## config.mk

```make
export PLATFORM = ihp-sg13g2
export DESIGN_NAME = kv10_shifter
export DESIGN_NICKNAME = d
export VERILOG_FILES = /design/src/rtl/kv10_shifter.sv
export SDC_FILE = /design/constraint.sdc
export NUM_CORES = 1
export LEC_CHECK = 0
export BUFFER_PORTS_ARGS = -buffer_cell sg13g2_buf_1
export CAP_MARGIN = 20
export CORE_MARGIN = 17
export CORE_UTILIZATION = 40
export CTS_CLUSTER_DIAMETER = 150
export CTS_CLUSTER_SIZE = 4
export DETAILED_ROUTE_END_ITERATION = 12
export HOLD_SLACK_MARGIN = 0.06
export SLEW_MARGIN = 30
export SYNTH_ARGS = -nofsm -noshare
export SYNTH_HDL_FRONTEND = slang
export SYNTH_SLANG_ARGS = --single-unit
```

## constraint.sdc

```tcl
create_clock -name clk -period 1.9 [get_ports clk]
set_input_delay 0.38 -clock clk [delete_from_list [all_inputs] [get_ports clk]]
set_output_delay 0.38 -clock clk [all_outputs]
set_load 0.05 [all_outputs]
```

## src/rtl/kv10_shifter.sv

```systemverilog
// kv10_shifter: multi-cycle PDP-10 shift/rotate unit (LSH, ROT, ASH, LSHC, ROTC, ASHC).
// A signed count selects direction and magnitude. Each RUN cycle moves at most STEP positions.
// Build option: define KV10_SHIFT_ABORT_EN to add an `abort` input that cancels a running op.
module kv10_shifter #(
    parameter int WIDTH = 36,
    parameter int STEP  = 8,
    parameter int CNTW  = 9
) (
    input  logic             clk,
    input  logic             reset,
    input  logic             start,
`ifdef KV10_SHIFT_ABORT_EN
    input  logic             abort,
`endif
    input  logic [2:0]       command,
    input  logic [WIDTH-1:0] A,
    input  logic [WIDTH-1:0] Alow,
    input  logic [CNTW-1:0]  count,
    output logic [WIDTH-1:0] result,
    output logic [WIDTH-1:0] resultlow,
    output logic             overflow,
    output logic             busy,
    output logic             done
);

    localparam int DW = 2 * WIDTH;      // doubleword width
    localparam int MW = 2 * WIDTH - 2;  // ASHC magnitude width
    localparam logic [CNTW-1:0] STEP_C = CNTW'(STEP);

    localparam logic [2:0] CMD_LSH  = 3'd0;
    localparam logic [2:0] CMD_ROT  = 3'd1;
    localparam logic [2:0] CMD_ASH  = 3'd2;
    localparam logic [2:0] CMD_LSHC = 3'd4;
    localparam logic [2:0] CMD_ROTC = 3'd5;
    localparam logic [2:0] CMD_ASHC = 3'd6;

    typedef enum logic [1:0] {
        IDLE = 2'd0,
        RUN  = 2'd1,
        DONE = 2'd2
    } state_t;

    state_t           state, state_nxt;
    logic [2:0]       op;         // latched command
    logic             left;       // latched direction: 1 = left
    logic [CNTW-1:0]  rem;        // positions still to shift
    logic [CNTW-1:0]  mag;        // |count|, unsigned so the most negative count is representable
    logic [CNTW-1:0]  s;          // positions moved this cycle
    logic [WIDTH-1:0] hi, lo;     // working high/low words, also the visible results
    logic [WIDTH-1:0] hi_nxt, lo_nxt;
    logic             ovf, ovf_step;
    logic             sign;
    logic             accept, op_valid, abort_run;
    logic [DW-1:0]    rot_w;      // {hi,hi} shifted: a window of it is the single-word rotate
    logic [2*DW-1:0]  rot_d;      // {hi,lo,hi,lo} shifted: a window of it is the doubleword rotate
    logic [MW-1:0]    ashc_m0, ashc_m;

    assign mag      = count[CNTW-1] ? -count : count;
    assign op_valid = (command[1:0] != 2'b11);
    assign accept   = start && (state != RUN);
    assign s        = (rem < STEP_C) ? rem : STEP_C;
    assign sign     = hi[WIDTH-1];

`ifdef KV10_SHIFT_ABORT_EN
    assign abort_run = abort && (state == RUN);
`else
    assign abort_run = 1'b0;
`endif

    // State register.
    // NOTE: sequential state uses non-blocking assignments so every register samples pre-edge values.
    always_ff @(posedge clk) begin
        if (reset) begin
            state <= IDLE;
        end else begin
            state <= state_nxt;
        end
    end

    // Next-state and handshake outputs.
    // NOTE: every signal written here gets a default first, so no path can infer a latch.
    always_comb begin
        state_nxt = state;
        busy      = 1'b0;
        done      = 1'b0;
        case (state)
            IDLE: begin
                if (start) state_nxt = (mag != '0 && op_valid) ? RUN : DONE;
            end
            RUN: begin
                busy = 1'b1;
                if (abort_run)          state_nxt = IDLE;
                else if (rem <= STEP_C) state_nxt = DONE;
            end
            DONE: begin
                done = 1'b1;
                if (start) state_nxt = (mag != '0 && op_valid) ? RUN : DONE;
                else       state_nxt = IDLE;
            end
            default: state_nxt = IDLE;
        endcase
    end

    // One step of the latched shift by s positions, plus overflow from bits leaving the magnitude.
    always_comb begin
        hi_nxt   = hi;
        lo_nxt   = lo;
        ovf_step = 1'b0;
        rot_w    = left ? ({hi, hi} << s) : ({hi, hi} >> s);
        rot_d    = left ? ({hi, lo, hi, lo} << s) : ({hi, lo, hi, lo} >> s);
        ashc_m0  = {hi[WIDTH-2:0], lo[WIDTH-2:0]};
        ashc_m   = left ? (ashc_m0 << s) : MW'($signed({sign, ashc_m0}) >>> s);
        case (op)
            CMD_LSH:  hi_nxt = left ? (hi << s) : (hi >> s);
            CMD_ROT:  hi_nxt = left ? rot_w[DW-1:WIDTH] : rot_w[WIDTH-1:0];
            CMD_ASH: begin
                if (left) begin
                    hi_nxt = {sign, hi[WIDTH-2:0] << s};
                    // Top s bits of {magnitude, zero fill}, each compared against the sign.
                    ovf_step = (({hi[WIDTH-2:0] ^ {(WIDTH-1){sign}}, {STEP{sign}}})
                                >> (WIDTH - 1 + STEP - int'(s))) != '0;
                end else begin
                    hi_nxt = $signed(hi) >>> s;
                end
            end
            CMD_LSHC: {hi_nxt, lo_nxt} = left ? ({hi, lo} << s) : ({hi, lo} >> s);
            CMD_ROTC: {hi_nxt, lo_nxt} = left ? rot_d[2*DW-1:DW] : rot_d[DW-1:0];
            CMD_ASHC: begin
                hi_nxt = {sign, ashc_m[MW-1:WIDTH-1]};
                lo_nxt = {sign, ashc_m[WIDTH-2:0]};
                if (left) begin
                    ovf_step = (({ashc_m0 ^ {MW{sign}}, {STEP{sign}}})
                                >> (MW + STEP - int'(s))) != '0;
                end
            end
            default: ;
        endcase
    end

    // Datapath: load operands on accept, step while running, clear on reset or abort.
    // NOTE: the working words are reset as well, because they drive result/resultlow directly.
    always_ff @(posedge clk) begin
        if (reset) begin
            hi   <= '0;
            lo   <= '0;
            ovf  <= 1'b0;
            rem  <= '0;
            op   <= '0;
            left <= 1'b0;
        end else if (abort_run) begin
            hi  <= '0;
            lo  <= '0;
            ovf <= 1'b0;
            rem <= '0;
        end else if (accept) begin
            hi   <= A;
            lo   <= Alow;
            ovf  <= 1'b0;
            op   <= command;
            left <= ~count[CNTW-1];
            rem  <= mag;
        end else if (state == RUN) begin
            hi  <= hi_nxt;
            lo  <= lo_nxt;
            ovf <= ovf | ovf_step;
            rem <= rem - s;
        end
    end

    assign result    = hi;
    assign resultlow = lo;
    assign overflow  = ovf;

endmodule

```

==> flow_metrics.env, run 1 <==
export IMPL_ys_types=34
export IMPL_swShare=0.401
export IMPL_insertion_delay_ns=0.31
export IMPL_tap_cell_count=0
export IMPL_nNetsFinal=2446
export IMPL_status="finished with violations"
export IMPL_path_delay_family="simple AND/OR/NAND/NOR gates"
export IMPL_cts_tree="built"
export IMPL_rrSetupSlack_ns=0.005
export IMPL_use_metal2=0.338
export IMPL_setup_tns_final_ns=0
export IMPL_port_buffers=161
export IMPL_ios=162
export IMPL_yosysTopAreaCell="dfrbpq_1"
export IMPL_violations="fanout limit"
export IMPL_maxCapViolCount=0
export IMPL_hp_start="command[2]"
export IMPL_p_clk_frac=0.214
export IMPL_dpl_hpwl_mm=79.3
export IMPL_synthMuxAreaShare=0.205
export IMPL_cts_sinks=88
export IMPL_hold_buffers=0
export IMPL_timing_final_crit_period_ns=1.89
export IMPL_grtUsagemetal3=0.261
export IMPL_cp_max_fo=6
export IMPL_hold_slack_ns=0.256
export IMPL_power_internal_mw=5.61
export IMPL_leakage_nw=2120
export IMPL_setup_violations=0
export IMPL_start_kind="register"
export IMPL_combPwrFrac=0.468
export IMPL_finClkSkew_ns=0.00755
export IMPL_reg2regPathDepth=8
export IMPL_ir_drop_mv=10.2
export IMPL_ant_nets=0
export IMPL_drv_fanout=1
export IMPL_die_x_um=282
export IMPL_reg2reg_to="result[33]$_SDFFE_PP0P_"
export IMPL_use_metal4=0.0370
export IMPL_drt_iter0_drc=2493
export IMPL_power_switching_mw=3.76
export IMPL_antenna_cells=0
export IMPL_hold_class="input port to register"
export IMPL_top_usage_layer="Metal2"
export IMPL_die_h_um=282
export IMPL_routedWlPerCell_um=41.7
export IMPL_gp_congestion=0.640
export IMPL_synth_compound_area_frac=0.261
export IMPL_cts_buffers=17
export IMPL_avgViaCountPerCell=7.86
export IMPL_instances_no_fill=2365
export IMPL_cts_root_buf="buf_8"
export IMPL_die_area_um2=79600
export IMPL_max_slew_margin_rel=0.829
export IMPL_core_area_um2=60900
export IMPL_holdPathEnd="op[2]$_SDFFE_PP0P_"
export IMPL_grt_pass1_wl_mm=140
export IMPL_r2r_start="rem[5]$_SDFFE_PP0P_"
export IMPL_drt_total_wl_mm=98.7
export IMPL_synth_xor_area_frac=0.00413
export IMPL_area_growth_pct=17.2
export IMPL_synth_seq_cells=88
export IMPL_crit_type="register to register"
export IMPL_required_ns=2.07
export IMPL_synthTopCellsByArea="dfrbpq_1, mux4_1, mux2_1"
export IMPL_finalCritPeriodShare=0.997
export IMPL_synth_comb_area_leader="compound AO/OA/AOI/OAI gates"
export IMPL_first_global_vias=17400
export IMPL_dominantRegCellSynth="dfrbpq_1"
export IMPL_synth_area_um2=24600
export IMPL_cts_max_level=4
export IMPL_layout_drive_gt1_share=0.0850
export IMPL_rsz0062_at_grt="true"
export IMPL_avgSynthCellArea_um2=12.8
export IMPL_min_path_cells=3
export IMPL_clock_path_buffers=2
export IMPL_final_util=0.474
export IMPL_slowest_stage="a221oi_1"
export IMPL_arrival_ns=2.07
export IMPL_worst_pin_slew_ns=0.428
export IMPL_synth_simple_gate_area_frac=0.225
export IMPL_ys_seq_area_frac=0.175
export IMPL_rows=65
export IMPL_drv_slew=0
export IMPL_antenna_found_initial=0
export IMPL_track_usage=0.156
export IMPL_drt_pass1_iter_count=7
export IMPL_seqPwrFrac=0.318
export IMPL_grt_max_degree=17
export IMPL_grt_overflow_total=0
export IMPL_p_per_area_nw_per_um2=325
export IMPL_yosys_area_top_type_share=0.175
export IMPL_critPathMaxStageDelay_ns=0.30
export IMPL_dpl_cell_count=2311
export IMPL_syn_instance_count=1921
export IMPL_clk_pin_slew_ns=0.03
export IMPL_drc=0
export IMPL_hold_viol_final=0
export IMPL_path_cells="or4_1 -> nor3_2 -> buf_8 -> buf_2 -> buf_2 -> mux4_1 -> a221oi_1 -> a221oi_1"
export IMPL_path_buf_inv=3
export IMPL_start_util=0.405
export IMPL_vias=18600
export IMPL_max_freq_ghz=0.528
export IMPL_critPathCaptureType="register"
export IMPL_ys_warn_count=1
[cell usage after synthesis, types with 25 or more instances]
library cell	n
a21oi_1	160
nor3_1	60
a21o_1	34
buf_1	178
mux2_1	131
nand2b_1	32
nand4_1	25
buf_2	78
o21ai_1	212
inv_1	67
a221oi_1	119
mux4_1	70
nand2_1	152
a22oi_1	81
buf_4	40
nor2_1	182
and2_1	31
nand3_1	53
dfrbpq_1	88
[flip-flops by register name, summed over array words and instances, names as in the netlist]
| register | count |
|---|---|
| left | 1 |
| overflow | 1 |
| rem | 9 |
| state | 2 |
| resultlow | 36 |
| result | 36 |
| op | 3 |
[cell type report]
type	count	area, um2
Timing Repair Buffer	639	5560
Tie cell	88	639
Inverter	67	367
Sequential cell	88	4310
Fill cell	3821	32000
Clock buffer	17	749
Clock inverter	8	43.5
Multi-Input combinational cell	1458	17200
[worst max path at each step]
stage	cells past startpoint	endpoint	start	slack [ns]
2_1_floorplan	11	result[35]$_SDFFE_PP0P_	rem[5]$_SDFFE_PP0P_	0.23
3_3_place_gp	10	resultlow[28]$_SDFFE_PP0P_	rem[8]$_SDFFE_PP0P_	-0.06
3_5_place_dp	10	resultlow[30]$_SDFFE_PP0P_	rem[6]$_SDFFE_PP0P_	-0.06
4_1_cts	9	resultlow[21]$_SDFFE_PP0P_	rem[6]$_SDFFE_PP0P_	0.01
5_1_grt	11	resultlow[30]$_SDFFE_PP0P_	rem[5]$_SDFFE_PP0P_	-0.04
6_report	8	result[33]$_SDFFE_PP0P_	rem[5]$_SDFFE_PP0P_	0.005
[worst min-delay path, cell delays in order]
cell     delay (ns)
buf_1          0.06
nand2_1        0.03
a21oi_1        0.05
[kinds of logic (layout without fill, tap and decap cells)]
logic type                after synthesis  after routing
muxes                                 201            201
other                                   1             88
buffers and inverters                 374            731
AOI/OAI and AO/OA                     606            606
xor gates and xnor gates                7              7
and+or+nand+nor                       644            644
DFF                                    88             88
[metal layers]
metal	vias to the layer above	wire [um]
Metal1	7931	-
Metal2	8518	36600
Metal3	1934	44800
Metal4	211	15600
Metal5	-	1740
[cell usage in the layout (no fill, tap or decap), types with 74 or more instances in the layout]
cell type / netlist / routed
buf_1: 178 / 479
o21ai_1: 212 / 212
nor2_1: 182 / 179
a21oi_1: 160 / 157
nand2_1: 152 / 152
mux2_1: 131 / 130
a221oi_1: 119 / 119
buf_2: 78 / 99
tiehi: 1 / 88
dfrbpq_1: 88 / 87
a22oi_1: 81 / 81
inv_1: 67 / 74
[repair_timing]
item	CTS	global route
setup buffers	4	25
cloned	0	0
endpoints found under the setup margin	6	58
pin swaps	1	22
resized for setup	5	43
[stage by stage]
stage	cell area [um2]	setup WS [ns]	power, mW
2_1_floorplan	25200	0.229	5.67
3_3_place_gp	27600	-0.0627	7.07
3_5_place_dp	27600	-0.0604	7.09
4_1_cts	28400	0.0123	9.12
5_1_grt	28900	-0.0358	9.67
6_report	28900	0.00517	9.37
[power groups by stage]
stage,logic (mW),registers [mW],clock network [mW]
global placement,4.08,2.99,0
finish,4.39,2.98,2.01
global route,4.58,3.00,2.10
CTS,4.13,2.97,2.02
floorplan,2.56,3.11,0
detailed placement,4.10,2.99,0
Power figures use the tool's default switching activity.
==> run 2: changes to the inputs <==
Settings changed: CTS_BUF_LIST set to sg13g2_buf_8.
==> flow_metrics.env, run 2 (same netlist as run 1, synthesis figures left out) <==
export IMPL_cts_max_level=4
export IMPL_hp_start="command[2]"
export IMPL_area_growth_pct=15.7
export IMPL_violations="fanout limit, setup timing"
export IMPL_drv_fanout=1
export IMPL_hold_viol_final=0
export IMPL_critPathMaxStageDelay_ns=0.31
export IMPL_hold_slack_ns=0.314
export IMPL_tap_cell_count=0
export IMPL_finalPower_mw=8.64
export IMPL_core_area_um2=60900
export IMPL_maxCapViolCount=0
export IMPL_ir_drop_mv=4.50
export IMPL_track_usage=0.156
export IMPL_status="finished with violations"
export IMPL_drt_iter0_drc=2591
export IMPL_insertion_delay_ns=0.25
export IMPL_critPathLaunch="rem[5]$_SDFFE_PP0P_"
export IMPL_p_per_area_nw_per_um2=303
export IMPL_clk_pin_slew_ns=0.04
export IMPL_drt_pass1_iter_count=5
export IMPL_routedWlPerCell_um=41.7
export IMPL_cts_root_buf="buf_8"
export IMPL_antenna_found_initial=0
export IMPL_rsz0062_at_grt="true"
export IMPL_instances_no_fill=2359
export IMPL_max_slew_margin_rel=0.840
export IMPL_ant_nets=0
export IMPL_layout_common_cells="buf_1, o21ai_1, nor2_1"
export IMPL_arrival_ns=2.04
export IMPL_leakage_nw=2140
export IMPL_clock_path_buffers=2
export IMPL_first_global_vias=17400
export IMPL_slowest_stage="or4_1"
export IMPL_hold_buffers=0
export IMPL_nNetsFinal=2440
export IMPL_antenna_cells=0
export IMPL_max_freq_ghz=0.518
export IMPL_cp_max_fo=6
export IMPL_grt_pass1_wl_mm=140
export IMPL_r2r_start="rem[5]$_SDFFE_PP0P_"
export IMPL_critPathCaptureType="register"
export IMPL_die_area_um2=79600
export IMPL_worst_pin_slew_ns=0.402
export IMPL_cts_buffers=17
export IMPL_layout_drive_gt1_share=0.0848
export IMPL_die_h_um=282
export IMPL_start_kind="register"
export IMPL_finalCritPeriodShare=1.02
export IMPL_timing_final_crit_period_ns=1.93
export IMPL_timing_final_ws_setup_ns=-0.0291
export IMPL_drv_slew=0
export IMPL_path_cells="or4_1 -> nor3_2 -> buf_8 -> buf_2 -> buf_4 -> mux4_1 -> a221oi_1 -> a221oi_1"
export IMPL_crit_type="register to register"
export IMPL_fin_area_um2=28500
export IMPL_drt_total_wl_mm=98.4
export IMPL_vias=18500
export IMPL_port_buffers=161
export IMPL_start_util=0.405
export IMPL_rows=65
export IMPL_finClkSkew_ns=0.00759
export IMPL_place_area_um2=27600
export IMPL_cts_sinks=88
export IMPL_cts_tree="built"
export IMPL_final_common_cell="buf_1"
export IMPL_required_ns=2.01
export IMPL_gp_congestion=0.640
export IMPL_crit_top_cell="a221oi_1"
export IMPL_setup_violations=2
export IMPL_dpl_cell_count=2311
export IMPL_avgViaCountPerCell=7.83
export IMPL_grt_max_degree=17
export IMPL_drc=0
export IMPL_dpl_hpwl_mm=79.3
export IMPL_setup_tns_final_ns=-0.0408
export IMPL_hold_class="input port to register"
export IMPL_ios=162
export IMPL_grt_overflow_total=0
export IMPL_die_x_um=282
[run 2: cell types whose count changed in the layout (fill, tap and decap cells not counted)]
| cell | delta |
|---|---|
| buf_4 | +2 |
| nor2_2 | +1 |
| mux2_2 | +1 |
| dfrbpq_2 | +1 |
| dfrbpq_1 | -1 |
| nor2_1 | -1 |
| mux2_1 | -1 |
| buf_8 | +16 |
| buf_2 | -6 |
| buf_16 | -16 |
| buf_1 | -2 |
[run 2: area by class of cell]
| type | count | area, um2 |
|---|---|---|
| multi-input combinational | 1458 | 17200 |
| clock buffer | 17 | 401 |
| fill | 3829 | 32400 |
| clock inverter | 8 | 43.5 |
| inverter | 67 | 367 |
| sequential | 88 | 4310 |
| timing repair buffer | 633 | 5520 |
| tie | 88 | 639 |
[run 2: path summary, 6_finish.rpt]
check	cells past startpoint	slack, ns	to
min reg2reg	2	0.31	result[17]$_SDFFE_PP0P_
max	8	-0.03	result[33]$_SDFFE_PP0P_
min	3	0.31	op[2]$_SDFFE_PP0P_
max reg2reg	8	-0.03	result[33]$_SDFFE_PP0P_
[run 2: layer usage]
layer,global-route usage,routed length [um],share of wire
Metal3,0.261,44500,0.45
Metal5,0.00133,1940,0.020
Metal4,0.0364,15100,0.15
Metal2,0.338,36900,0.38
[run 2: metrics by stage]
step                utilization  worst slack [ns]
global placement          0.453           -0.0627
global route              0.468           -0.0693
detailed placement        0.453           -0.0604
finish                    0.468           -0.0291
CTS                       0.461           0.00265
floorplan                     -             0.229
[run 2: report_power, final]
| part | total (mW) | switching [mW] | internal, mW |
|---|---|---|---|
| clock network | 1.29 | 0.623 | 0.667 |
| registers | 2.97 | 0.215 | 2.76 |
| logic | 4.37 | 2.80 | 1.57 |
[run 2: critical path: cells and delay by family (launching register included)]
kind	cells	cell delay, ns
compound gates	2	0.46
buf+inv	3	0.38
flops	1	0.20
mux	1	0.28
simple gates	2	0.48
[run 2: what timing repair did]
| action | 4_1_cts | 5_1_grt |
|---|---|---|
| endpoints found under the setup margin | 7 | 59 |
| gates resized for setup | 5 | 52 |
| endpoints found under the hold margin | 0 | 0 |
| setup buffers | 3 | 20 |
| pin swaps | 1 | 31 |
==> run 3: changes to the inputs <==
Settings changed: MAX_ROUTING_LAYER set to Metal4, SLEW_MARGIN 30 to not set.
==> flow_metrics.env, run 3 (same netlist as run 1, synthesis figures left out) <==
export IMPL_hold_viol_final=0
export IMPL_combPwrFrac=0.510
export IMPL_violations="fanout limit, setup timing"
export IMPL_ant_nets=0
export IMPL_drt_iter0_drc=2153
export IMPL_status="finished with violations"
export IMPL_p_per_area_nw_per_um2=303
export IMPL_power_internal_mw=5.05
export IMPL_final_common_cell="buf_1"
export IMPL_layout_drive_gt1_share=0.0921
export IMPL_first_global_vias=17300
export IMPL_clk_pin_slew_ns=0.04
export IMPL_nNetsFinal=2470
export IMPL_max_slew_margin_rel=0.842
export IMPL_finalCritPeriodShare=1.00
export IMPL_grt_pass1_wl_mm=140
export IMPL_start_kind="register"
export IMPL_cts_max_level=4
export IMPL_ir_drop_mv=12.6
export IMPL_routedWlPerCell_um=41.1
export IMPL_finClkSkew_ns=0.0112
export IMPL_avgViaCountPerCell=7.79
export IMPL_hold_slack_ns=0.307
export IMPL_timing_final_crit_period_ns=1.91
export IMPL_hold_class="register to register"
export IMPL_track_usage=0.215
export IMPL_tap_cell_count=0
export IMPL_vias=18600
export IMPL_instances_no_fill=2389
export IMPL_finalPower_mw=8.74
export IMPL_gp_congestion=0.841
export IMPL_layout_common_cells="buf_1, o21ai_1, nor2_1"
export IMPL_grt_max_degree=17
export IMPL_setup_tns_final_ns=-0.00758
export IMPL_die_h_um=282
export IMPL_core_area_um2=60900
export IMPL_antenna_found_initial=0
export IMPL_ios=162
export IMPL_swShare=0.422
export IMPL_antenna_cells=0
export IMPL_required_ns=1.97
export IMPL_dpl_cell_count=2321
export IMPL_rsz0062_at_grt="true"
export IMPL_timing_final_ws_setup_ns=-0.00758
export IMPL_maxCapViolCount=0
export IMPL_p_clk_frac=0.149
export IMPL_drt_total_wl_mm=98.2
export IMPL_drv_fanout=1
export IMPL_arrival_ns=1.98
export IMPL_drv_slew=0
export IMPL_cts_sinks=88
export IMPL_drt_pass1_iter_count=6
export IMPL_die_x_um=282
export IMPL_die_area_um2=79600
export IMPL_insertion_delay_ns=0.26
export IMPL_port_buffers=161
export IMPL_max_freq_ghz=0.524
export IMPL_seqPwrFrac=0.341
export IMPL_dpl_hpwl_mm=79.1
export IMPL_grt_overflow_total=0
export IMPL_cts_root_buf="buf_8"
export IMPL_place_ws_ns=-0.0901
export IMPL_power_switching_mw=3.69
export IMPL_area_growth_pct=17.2
export IMPL_start_util=0.405
export IMPL_hold_buffers=0
export IMPL_drc=0
export IMPL_cts_buffers=17
export IMPL_cts_tree="built"
export IMPL_worst_pin_slew_ns=0.397
export IMPL_critPathCaptureType="register"
export IMPL_crit_type="register to register"
export IMPL_leakage_nw=2100
export IMPL_cp_max_fo=8
export IMPL_rows=65
export IMPL_setup_violations=1
export IMPL_clock_path_buffers=2
## run 3: cell count changes in the layout (fill, tap and decap cells not counted), moves of 2 or more
cell      delta
buf_4        +6
a21oi_1      -3
mux2_1       +2
dfrbpq_2     +2
dfrbpq_1     -2
buf_8        +2
buf_2        +6
mux2_2       -2
buf_1       +15
a21oi_2      +3
## run 3: power groups by stage
stage	registers (mW)	clock network, mW	logic (mW)
CTS	2.97	1.31	4.15
global placement	2.99	0	4.10
global route	3.00	1.38	4.65
floorplan	3.11	0	2.56
finish	2.98	1.30	4.46
detailed placement	2.99	0	4.12
## run 3: stage by stage
stage               utilization  area (um2)
floorplan                     -       25200
global placement          0.455       27700
detailed placement        0.455       27700
CTS                       0.463       28200
global route              0.474       28900
finish                    0.474       28900
## run 3: cell type report
class	instances	area, um2
Clock buffer	17	401
Clock inverter	8	43.5
Fill cell	3863	32000
Inverter	67	365
Multi-Input combinational cell	1458	17200
Sequential cell	88	4320
Tie cell	88	639
Timing Repair Buffer	663	5860
## run 3: repair_timing
action / 4_1_cts / 5_1_grt
resized for setup: 1 / 72
pin swaps: 5 / 39
setup buffers: 5 / 38
hold endpoints to repair: 0 / 0
endpoints found under the setup margin: 4 / 61
## run 3: final timing paths
kind	from	end	slack, ns	cells past startpoint
setup / recovery	rem[5]$_SDFFE_PP0P_	resultlow[30]$_SDFFE_PP0P_	-0.008	11
hold / removal	result[17]$_SDFFE_PP0P_	result[17]$_SDFFE_PP0P_	0.31	2
setup reg to reg	rem[5]$_SDFFE_PP0P_	resultlow[30]$_SDFFE_PP0P_	-0.008	11
hold reg to reg	result[17]$_SDFFE_PP0P_	result[17]$_SDFFE_PP0P_	0.31	2
## run 3: worst max-delay path: stages (launching register included)
cell	delay, ns
dfrbpq_2	0.20
nor4_2	0.19
buf_4	0.17
nand3_1	0.11
buf_2	0.12
buf_4	0.12
buf_4	0.11
mux4_1	0.16
nor2_1	0.07
nor4_2	0.15
nor4_1	0.09
a221oi_1	0.23
## run 3: layer usage
layer / track usage / wire length [um]
Metal2: 0.356 / 38300
Metal5: - / 0
Metal4: 0.0177 / 13800
Metal3: 0.260 / 46100
